**src/rtl/register_bank8.sv**
```systemverilog
// Eight-entry register bank fed by one-hot decoder enables, with two
// registered read ports (write-through bypass) and a sticky malformed-enable flag.
module register_bank8 #(
    parameter int unsigned WIDTH   = 32,
    parameter bit          ZERO_R0 = 1'b0
) (
    input  logic             clk,
    input  logic             reset,
    input  logic             we,
    input  logic             wen0,
    input  logic             wen1,
    input  logic             wen2,
    input  logic             wen3,
    input  logic             wen4,
    input  logic             wen5,
    input  logic             wen6,
    input  logic             wen7,
    input  logic [WIDTH-1:0] wd,
    input  logic [2:0]       ra1,
    input  logic [2:0]       ra2,
    output logic [WIDTH-1:0] rd1,
    output logic [WIDTH-1:0] rd2,
    output logic             err,
    input  logic             err_clr
);

    localparam int unsigned NREG = 8;
    localparam int unsigned AW   = 3;

    logic [NREG-1:0]  wen_c;
    logic             one_hot_c;
    logic             valid_wr_c;
    logic             bad_wr_c;
    logic [AW-1:0]    wr_idx_c;
    logic             wr_keep_c;
    logic [WIDTH-1:0] sel1_c;
    logic [WIDTH-1:0] sel2_c;
    logic [WIDTH-1:0] regs [NREG];

    assign wen_c = {wen7, wen6, wen5, wen4, wen3, wen2, wen1, wen0};

    // Exactly one bit set: nonzero and clearing the lowest set bit leaves nothing.
    assign one_hot_c  = (wen_c != '0) && ((wen_c & (wen_c - NREG'(1))) == '0);
    assign valid_wr_c = we & one_hot_c;
    assign bad_wr_c   = we & ~one_hot_c;

    always_comb begin
        wr_idx_c = '0;
        for (int i = 0; i < NREG; i++) begin
            if (wen_c[i]) wr_idx_c = AW'(i);
        end
    end

    // A write to the hard-wired zero register is dropped without raising err.
    assign wr_keep_c = !(ZERO_R0 && (wr_idx_c == '0));

    // Read selection with same-cycle write-through; zero register overrides bypass.
    always_comb begin
        sel1_c = regs[ra1];
        if (valid_wr_c && (wr_idx_c == ra1)) sel1_c = wd;
        if (ZERO_R0 && (ra1 == '0)) sel1_c = '0;
        sel2_c = regs[ra2];
        if (valid_wr_c && (wr_idx_c == ra2)) sel2_c = wd;
        if (ZERO_R0 && (ra2 == '0)) sel2_c = '0;
    end

    always_ff @(posedge clk or posedge reset) begin
        if (reset) begin
            for (int i = 0; i < NREG; i++) regs[i] <= '0;
        end else if (valid_wr_c && wr_keep_c) begin
            regs[wr_idx_c] <= wd;
        end
    end

    always_ff @(posedge clk or posedge reset) begin
        if (reset) begin
            rd1 <= '0;
            rd2 <= '0;
        end else begin
            rd1 <= sel1_c;
            rd2 <= sel2_c;
        end
    end

    // Set beats clear when both land on the same edge.
    always_ff @(posedge clk or posedge reset) begin
        if (reset)         err <= 1'b0;
        else if (bad_wr_c) err <= 1'b1;
        else if (err_clr)  err <= 1'b0;
    end

endmodule
```
**config.mk**
```make
export PLATFORM = ihp-sg13g2
export DESIGN_NAME = register_bank8
export DESIGN_NICKNAME = d
export VERILOG_FILES = /design/src/rtl/register_bank8.sv
export SDC_FILE = /design/constraint.sdc
export NUM_CORES = 1
export LEC_CHECK = 0
export CAP_MARGIN = 20
export CORE_ASPECT_RATIO = 2
export CORE_MARGIN = 24
export CORE_UTILIZATION = 37
export CTS_CLUSTER_SIZE = 8
export DETAILED_ROUTE_END_ITERATION = 16
export DONT_BUFFER_PORTS = 1
export GPL_TIMING_DRIVEN = 0
export PLACE_DENSITY_LB_ADDON = 0.12
export SYNTH_ARGS = -nofsm -noshare
export SYNTH_HDL_FRONTEND = slang
export SYNTH_SLANG_ARGS = --single-unit
```
**constraint.sdc**
```tcl
create_clock -name clk -period 12.5 [get_ports clk]
set_clock_uncertainty 0.15 [all_clocks]
set_input_delay 0.625 -clock clk [delete_from_list [all_inputs] [get_ports clk]]
set_output_delay 0.625 -clock clk [all_outputs]
set_load 0.05 [all_outputs]
```
==> results.toml, run 1 <==
[cts]
cts_made_buffers = 50
postCtsHoldBufs = 0
cts_resized = 0
path_clk_slew_ps = 30
clockRootBuffer = "buf_16"
clockBufferDepth = 3
clock_sinks = 321
h-tree-depth = 3
cts_tree = "done"
post-cts-setup-buffer-count = 0
clk_latency_ps = 280

[finish]
layout_commonest_cell = "mux2_1"
antenna_cells = 0
area_growth_pct = 12.9
fin_util_pct = 42.3
multi_input_area_mm2 = 0.0124
regArea_mm2 = 0.0157
n_fill_cell = 4344
instances_no_fill = 1217
drive_above_1_share_pct = 8.38
mostFrequentLayoutCells = "mux2_1, dfrbpq_1, buf_1, mux4_1, buf_16"
final_nets = 1260

[worst_setup_path]
worst_r2r_path_depth = 3
path_cells = "buf_2, buf_1, buf_1, buf_1, mux4_1, mux2_1, mux2_1"
critPathRequiredTime_ps = 12500
criticalPathCategory = "primary input to flip-flop"
crit_path_max_incr_delay_ps = 470
r2r_slack_ps = 11530
cp_common_cell = "buf_1"
slowest_stage = "buf_1"
r2r-end = "rd2[31]"
arrival_ps = 2410
start_kind = "primary input"
cp_max_fo = 8
endpoint_kind = "flip-flop"
reg2reg_from = "regs[63]"

[synthesis]
yosysSeqAreaShare_pct = 53.8
netlist-cell-type-count = 30
avgSynthCellArea_um2 = 29.1
postSynthCellCount = 1003
synth.cell_area_mm2 = 0.0292
ys_ff_latch = 321
yosysWarnings = 1
syn-num-nets = 1053

[min_path]
worstHoldPathCells = 1
hold_path_class = "flip-flop to flip-flop"
min_delay_worst_endpoint = "regs[78]"
min_from = "regs[78]"

[routing]
drt_iter0_drc = 467
wire_per_inst_um = 56.4
post-route-drc-count = 0
vias_per_cell = 7.77
wl_mm = 68.6
first_pass_iters = 4
ant_nets = 0
vias = 9457

[sta]
setup-tns-final_ps = 0
max_freq_ghz = 0.415
slew_viol_final = 0
timing.final.crit_share_pct = 19.3
final_hold_viol_count = 0
setup_viol = 0
tightestPinTransition_ps = 564
maxSlewHeadroom_pct = 77.5
hold_slack_ps = 177
min_period_ps = 2410
rsz0062_at_grt = "false"
drv_fanout = 0

[floorplanning]
dieHeight_um = 445
ios = 115
taps = 0
coreArea_mm2 = 0.0779
die_area_mm2 = 0.110
initial_core_util_pct = 37.5
die_w_um = 247
fp-row-count = 104

[placement]
dp_hpwl_mm = 51.4
io_buffers = 0
place_congestion = 0.505
place_inst = 1158

[global_route]
grtUsageTotal_pct = 8.21
overflow = 0
antenna_found_initial = 1
grt_pass1_vias = 10400
grt_pass1_wl_mm = 96.9
grt_max_degree = 9

[run]
cap_violations = 0

[pwr]
p_leak_uw = 3.06
powerDensity_mw_per_mm2 = 82.7
peakVddDrop_uv = 747

[run_status]
status = "finished clean"
[cell type report]
type | count | share of cell area (%)
Clock inverter | 1 | 0.0165
Inverter | 5 | 0.0825
Sequential cell | 321 | 47.7
Clock buffer | 58 | 7.98
Multi-Input combinational cell | 564 | 37.6
Buffer | 113 | 3.27
Timing Repair Buffer | 155 | 3.41
[per-stage QoR]
stage	power [uW]	worst slack [ps]	instance area, um2
floorplan	1700	6110	29200
global placement	1760	3530	29200
detailed placement	1730	9780	30300
CTS	2740	10110	33000
global route	2790	10060	33000
finish	2730	10090	33000
[routing by layer]
layer   GRT usage [%]  vias up  part of all wire, %  wire [um]
Metal4              0        4                  1.4        938
Metal5              0        -                0.017         12
Metal1              -     4632                    -          -
Metal2           22.1     4699                   58      39800
Metal3           11.9      122                   41      27900
[synthesized netlist by cell type]
cell      instances  area (um2)
nand3_1           3        27.2
buf_8             9         212
nor2_2            1        10.9
and4_1            1        14.5
or2_1             3        27.2
nand2b_1          4        36.3
buf_1            73         530
nand3b_1          2        25.4
or4_1             1        14.5
inv_1             5        27.2
nor4_1            1        10.9
nor4_2            1        21.8
dfrbpq_1        321       15700
nor3_1            2        18.1
a221oi_1          2        29.0
o21ai_1           4        36.3
mux4_1          128        4880
or3_1             1        12.7
nand2_1           3        21.8
nand2_2           2        21.8
nor2b_1           2        18.1
mux2_1          384        6970
buf_4            10         145
nand4_1           3        32.7
and3_1            1        12.7
buf_2            21         191
xor2_1            2        29.0
nor2_1            9        65.3
xnor2_1           2        29.0
a22oi_1           2        21.7
[how the worst max path moves through the flow]
stage	to	startpoint	slack, ps	depth (start not counted)
after floorplan	err	reset	6110	1
after global placement	regs[155]	reset	3530	1
after detailed placement	rd2[31]	ra2[0]	9780	7
after CTS	rd2[31]	ra2[0]	10110	7
after global routing	rd2[31]	ra2[0]	10060	7
final	rd2[30]	ra2[0]	10090	7
[sequential cells by signal, indices dropped and copies added (netlist names)]
name / cells
err: 1
rd2: 32
regs: 256
rd1: 32
[cell families (layout without fill, tap and decap cells)]
logic type / after synthesis / in the layout / synth area share, %
flip-flops: 321 / 321 / 53.8
AO/OA/AOI/OAI: 8 / 8 / 0.298
multiplexers: 512 / 512 / 40.5
XOR/XNOR: 4 / 4 / 0.199
buffers and inverters: 118 / 332 / 3.78
AND/OR/NAND/NOR: 40 / 40 / 1.34
[worst max-delay path: cells and delay by family]
family	cells	cell delay, ps
buf+inv	4	1150
mux	3	630
[report_power, final]
group,switching (uW),internal [uW]
combinational,74.2,109
sequential,54.8,1480
clock,331,674
Note: power is estimated with default switching activity, not from simulation.
==> inputs of run 2 (changes only) <==
==> constraint.sdc (replaced) <==
create_clock -name clk -period 2.4 [get_ports clk]
set_clock_uncertainty 0.15 [all_clocks]
set_input_delay 0.12 -clock clk [delete_from_list [all_inputs] [get_ports clk]]
set_output_delay 0.12 -clock clk [all_outputs]
set_load 0.05 [all_outputs]
==> run 2 against run 1 <==
Net effect:
- setup slack worse by 9600 ps
- global-route usage is 0.088 points lower
- sequential share of layout area is 0.79 points lower
- critical path depth stayed put
- clock power grew to 5.2 times the previous value
- sequential power grew to 5.2 times the previous value
- die area stayed put
- clock-buffer cell count stayed put
==> results.toml, run 2 (same netlist as run 1, synthesis figures left out) <==
[run_status]
status = "finished clean"

[sta]
rsz0062_at_grt = "false"
timing.final.crit_share_pct = 78.2
min_period_ps = 1880
final_hold_viol_count = 0
setup_viol = 0
maxSlewHeadroom_pct = 77.7
drv_fanout = 0
hold_slack_ps = 64.4
tightestPinTransition_ps = 559
slew_viol_final = 0
max_freq_ghz = 0.533

[routing]
vias_per_cell = 7.55
first_pass_iters = 4
dr_wl_metal4_um = 583
vias = 9431
post-route-drc-count = 0
drt_iter0_drc = 479
wirelength_metal2_mm = 39.6
ant_nets = 0
wl_mm = 67.7
metal3_length_mm = 27.6
wire_per_inst_um = 54.2

[worst_setup_path]
r2r-end = "err"
critPathRequiredTime_ps = 2400
crit_end = "rd1[30]"
r2r_slack_ps = 1280
criticalPathCategory = "primary input to flip-flop"
endpoint_kind = "flip-flop"
startpoint = "ra1[0]"
cp_max_fo = 8
reg2reg_from = "err"
arrival_ps = 1870
start_kind = "primary input"
worst_r2r_path_depth = 3

[floorplanning]
taps = 0
coreArea_mm2 = 0.0779
initial_core_util_pct = 37.5
die_area_mm2 = 0.110
ios = 115
die_w_um = 247
fp-row-count = 104
dieHeight_um = 445

[global_route]
grtUsageTotal_pct = 8.12
overflow = 0
grt_pass1_vias = 10600
grt_pass1_wl_mm = 96.4
antenna_found_initial = 0
grt_max_degree = 9

[cts]
clockRootBuffer = "buf_16"
path_clk_slew_ps = 20
clk_latency_ps = 280
cts_tree = "done"
clock_sinks = 321
cts_resized = 0
postCtsHoldBufs = 35
clockBufferDepth = 3
h-tree-depth = 3
post-cts-setup-buffer-count = 0
cts_made_buffers = 50

[pwr]
sw_frac_of_total_pct = 16.9
clkPwrFrac_pct = 36.8
intPower_uw = 11800
switching_power_uw = 2400
p_leak_uw = 3.02
pwr-share-comb_pct = 7.0
peakVddDrop_uv = 5020
finalPower_uw = 14200
powerDensity_mw_per_mm2 = 424
power_frac_seq_pct = 56.2

[finish]
regArea_mm2 = 0.0157
layout_commonest_cell = "mux2_1"
largest_reg_flops = 256
final_nets = 1292
largest-register = "regs"
n_fill_cell = 4373
antenna_cells = 0
mostFrequentLayoutCells = "mux2_1, dfrbpq_1, buf_1, mux4_1, buf_16"
multi_input_area_mm2 = 0.0124
area_growth_pct = 14.8
instances_no_fill = 1249
reg_top3 = "regs (256), rd1 (32), rd2 (32)"
drive_above_1_share_pct = 8.25

[min_path]
hold_path_class = "primary input to flip-flop"

[run]
cap_violations = 0

[placement]
dp_hpwl_mm = 51.2
io_buffers = 0
place_inst = 1155
place_congestion = 0.506
## run 2: changes by cell type in the layout (fill, tap and decap cells not counted), sizes merged
cell,previous run,this run
buf,326,323
dlygate4sd3,0,35
## run 2: critical path: stages
cell and delay [ps]:
buf_2 100, buf_1 280, buf_1 260, buf_1 480
mux4_1 350, mux2_1 120, mux2_1 150
## run 2: power groups by stage
stage          clock network, uW  logic [uW]  registers, uW
3_5_place_dp                   0         956           8060
5_1_grt                     5480        1060           8030
3_3_place_gp                   0         910           8090
2_1_floorplan                  0         734           8010
4_1_cts                     5270         999           8000
6_report                    5240         990           8000
## run 2: worst min-delay path by stage
stage | start | endpoint | slack, ps | cells after the start
2_1_floorplan | err_clr | err | 50 | 1
3_3_place_gp | err_clr | err | 50 | 1
3_5_place_dp | err_clr | err | 60 | 1
4_1_cts | wen5 | regs[93] | 30 | 3
5_1_grt | wen5 | regs[93] | 30 | 3
6_report | wen5 | regs[93] | 60 | 3
## run 2: area by class of cell
cell class / count / share of cell area, %
flip-flops and latches: 321 / 46.9
multi-input cells: 564 / 36.9
clock buffers: 58 / 7.85
repair buffers: 187 / 4.99
plain buffers: 113 / 3.21
inverters: 5 / 0.0974
clock inverters: 1 / 0.0162
## run 2: layer usage
metal / share of wire, % / global-route usage (%)
Metal5: 0.0030 / 0
Metal4: 0.86 / 0
Metal3: 41 / 11.7
Metal2: 58 / 21.9
## run 2: stage by stage
step                setup slack, ps  area, um2  setup TNS (ps)  util [%]
global placement               -367      29200          -46120      37.5
detailed placement              233      30300               0      38.9
CTS                             567      33500               0      43.0
finish                          524      33500               0      43.0
floorplan                       526      29200               0         -
global route                    472      33500               0      43.0
==> inputs of run 3 (changes only) <==
--- a/config.mk
+++ b/config.mk
@@ -5,6 +5,7 @@
 export SDC_FILE = /design/constraint.sdc
 export NUM_CORES = 1
 export LEC_CHECK = 0
+export ABC_AREA = 1
 export CAP_MARGIN = 20
 export CORE_ASPECT_RATIO = 2
 export CORE_MARGIN = 24
==> constraint.sdc (replaced) <==
create_clock -name clk -period 1.8 [get_ports clk]
set_clock_uncertainty 0.15 [all_clocks]
set_input_delay 0.09 -clock clk [delete_from_list [all_inputs] [get_ports clk]]
set_output_delay 0.09 -clock clk [all_outputs]
set_load 0.05 [all_outputs]
==> run 3 against run 2 <==
Net effect:
- the flow now finishes with violations (setup timing)
- final cell count rose by 100%
- hold slack got worse by 9.0 ps
- power rose by 31%
- largest power group unchanged
==> results.toml, run 3 <==
[worst_setup_path]
slowest_stage = "o21ai_1"
arrival_ps = 1770
crit_path_max_incr_delay_ps = 320
start_kind = "primary input"
worst_r2r_path_depth = 7
critPathTopFamily = "buffers and inverters"
path_depth = 10
path_buf_inv = 5
path_cells = "buf_1, inv_2, xnor2_1, nor2_1, nor2b_2, nand2_2, buf_8, buf_8, buf_1, o21ai_1"
cp_max_fo = 8
r2r-end = "rd1[4]"
startpoint = "ra1[2]"
r2r_slack_ps = 630
critPathRequiredTime_ps = 1740
reg2reg_from = "regs[164]"
crit_end = "rd1[30]"
endpoint_kind = "flip-flop"
criticalPathCategory = "primary input to flip-flop"

[synthesis]
netlist-cell-type-count = 22
synthMostInstantiatedCell = "o21ai_1"
synth_area_leaders = "dfrbpq_1, o21ai_1, nand2_2"
ys_ff_latch = 321
synth.cell_area_mm2 = 0.0334
synth_top_area_share_pct = 47.1
avgSynthCellArea_um2 = 15.0
yosysSeqAreaShare_pct = 47.1
synthTopCellsByCount = "o21ai_1, dfrbpq_1, a21oi_1, nand2_2, nand2_1"
postSynthCellCount = 2221
syn-num-nets = 2271
yosysWarnings = 1
synth_ff_type = "dfrbpq_1"
yosysTopAreaCell = "dfrbpq_1"

[cts]
clockBufferDepth = 3
clockRootBuffer = "buf_16"
path_clk_slew_ps = 30
h-tree-depth = 3
clk_latency_ps = 290
cts_tree = "done"
clock_sinks = 321
cts_made_buffers = 50

[sta]
tightestPinTransition_ps = 471
slew_viol_final = 0
fin_ws_ps = -27.7
drv_fanout = 0
timing.final.crit_share_pct = 102
max_freq_ghz = 0.547
setup_viol = 2
min_period_ps = 1830
final_hold_viol_count = 0
rsz0062_at_grt = "false"
maxSlewHeadroom_pct = 81.2

[finish]
layout_commonest_cell = "o21ai_1"
mostFrequentLayoutCells = "o21ai_1, dfrbpq_1, buf_1, a21oi_1, nand2_2"
area_growth_pct = 15.3
instances_no_fill = 2553
final_nets = 2596
largest-register = "regs"
antenna_cells = 0
reg_top3 = "regs (256), rd1 (32), rd2 (32)"
drive_above_1_share_pct = 17.9
largest_reg_flops = 256

[routing]
first_pass_iters = 5
wl_mm = 121
ant_nets = 0
post-route-drc-count = 0
wire_per_inst_um = 47.5
vias_per_cell = 7.51
vias = 19200
drt_iter0_drc = 2154

[run_status]
violations = "setup timing"
status = "complete, but fails checks"

[placement]
dp_hpwl_mm = 98.1
place_inst = 2450
place_congestion = 0.509
io_buffers = 0

[pwr]
peakVddDrop_uv = 16200
p_leak_uw = 3.38
powerDensity_mw_per_mm2 = 485
finalPower_uw = 18700

[floorplanning]
coreArea_mm2 = 0.0890
die_area_mm2 = 0.123
die_w_um = 260
fp-row-count = 111
taps = 0
initial_core_util_pct = 37.5
dieHeight_um = 473
ios = 115

[global_route]
grt_max_degree = 9
overflow = 0
grtUsageTotal_pct = 12.7
antenna_found_initial = 1
grt_pass1_vias = 17600
grt_pass1_wl_mm = 165

[run]
cap_violations = 0

[min_path]
hold_path_class = "primary input to flip-flop"
[run 3: cell types whose count changed in the layout (fill, tap and decap cells not counted), sizes merged, moves of 142 or more]
cell / change
nand3: +142
buf: +189
o21ai: +498
a21oi: +284
nand2: +444
mux2: -384
[run 3: through the flow]
step	utilization, %	setup WS [ps]	cell area [um2]	TNS [ps]	hold slack (ps)
2_1_floorplan	-	480	33400	0	21.1
4_1_cts	43.2	21.1	38500	0	3.84
3_5_place_dp	39.4	-650	35100	-92080	37.0
6_report	43.3	-27.7	38500	-32.4	55.3
3_3_place_gp	37.5	-126	33400	-6380	24.9
5_1_grt	43.3	0.367	38500	0	10.3
[run 3: what timing repair did]
| item | in CTS | in global routing |
|---|---|---|
| setup buffers | 0 | 0 |
| hold buffers | 44 | 0 |
| endpoints found under the setup margin | 101 | 69 |
| pin swaps | 3 | 5 |
| endpoints found under the hold margin | 166 | 0 |
| resized for setup | 20 | 23 |
[run 3: worst min-delay path by stage]
stage | startpoint | end | slack [ps] | cells past startpoint
final | wen4 | regs[132] | 60 | 7
after global placement | err_clr | err | 20 | 1
after global routing | wen4 | regs[132] | 10 | 7
after CTS | wen4 | regs[132] | 4 | 7
after detailed placement | err_clr | err | 40 | 1
after floorplan | err_clr | err | 20 | 1
[run 3: layout make-up]
type	instances	area, um2
multi-input combinational	1532	14000
fill	5524	50500
timing repair buffer	273	2470
clock inverter	1	5.44
buffer	225	2870
clock buffer	58	2630
inverter	143	795
sequential	321	15700
[run 3: report_power, final]
part	internal, uW	total, uW	switching (uW)
sequential	9950	10200	279
clock	4680	7100	2410
combinational	386	1360	977
total	15000	18700	3670
[run 3: kinds of logic (layout without fill, tap and decap cells)]
kind of cell              after synthesis  count (layout)  synth area share (%)
AOI/OAI and AO/OA                     819             819                  22.6
xor gates and xnor gates                6               6                 0.261
buffers and inverters                 368             700                  10.9
DFF                                   321             321                  47.1
and+or+nand+nor                       707             707                  19.1
[run 3: metal layers]
layer	vias to the layer above	GRT usage (%)	wire, um
Metal5	-	0	372
Metal4	48	2.61	16800
Metal3	1461	16.9	46100
Metal2	9325	33.6	58000
Metal1	8335	-	-
[run 3: worst min-delay path, stage by stage]
cell and delay, ps:
nor2_2 30, nand2_1 50, buf_8 90, nor3_2 40, buf_8 80, nand3_1 40
nand2_1 40
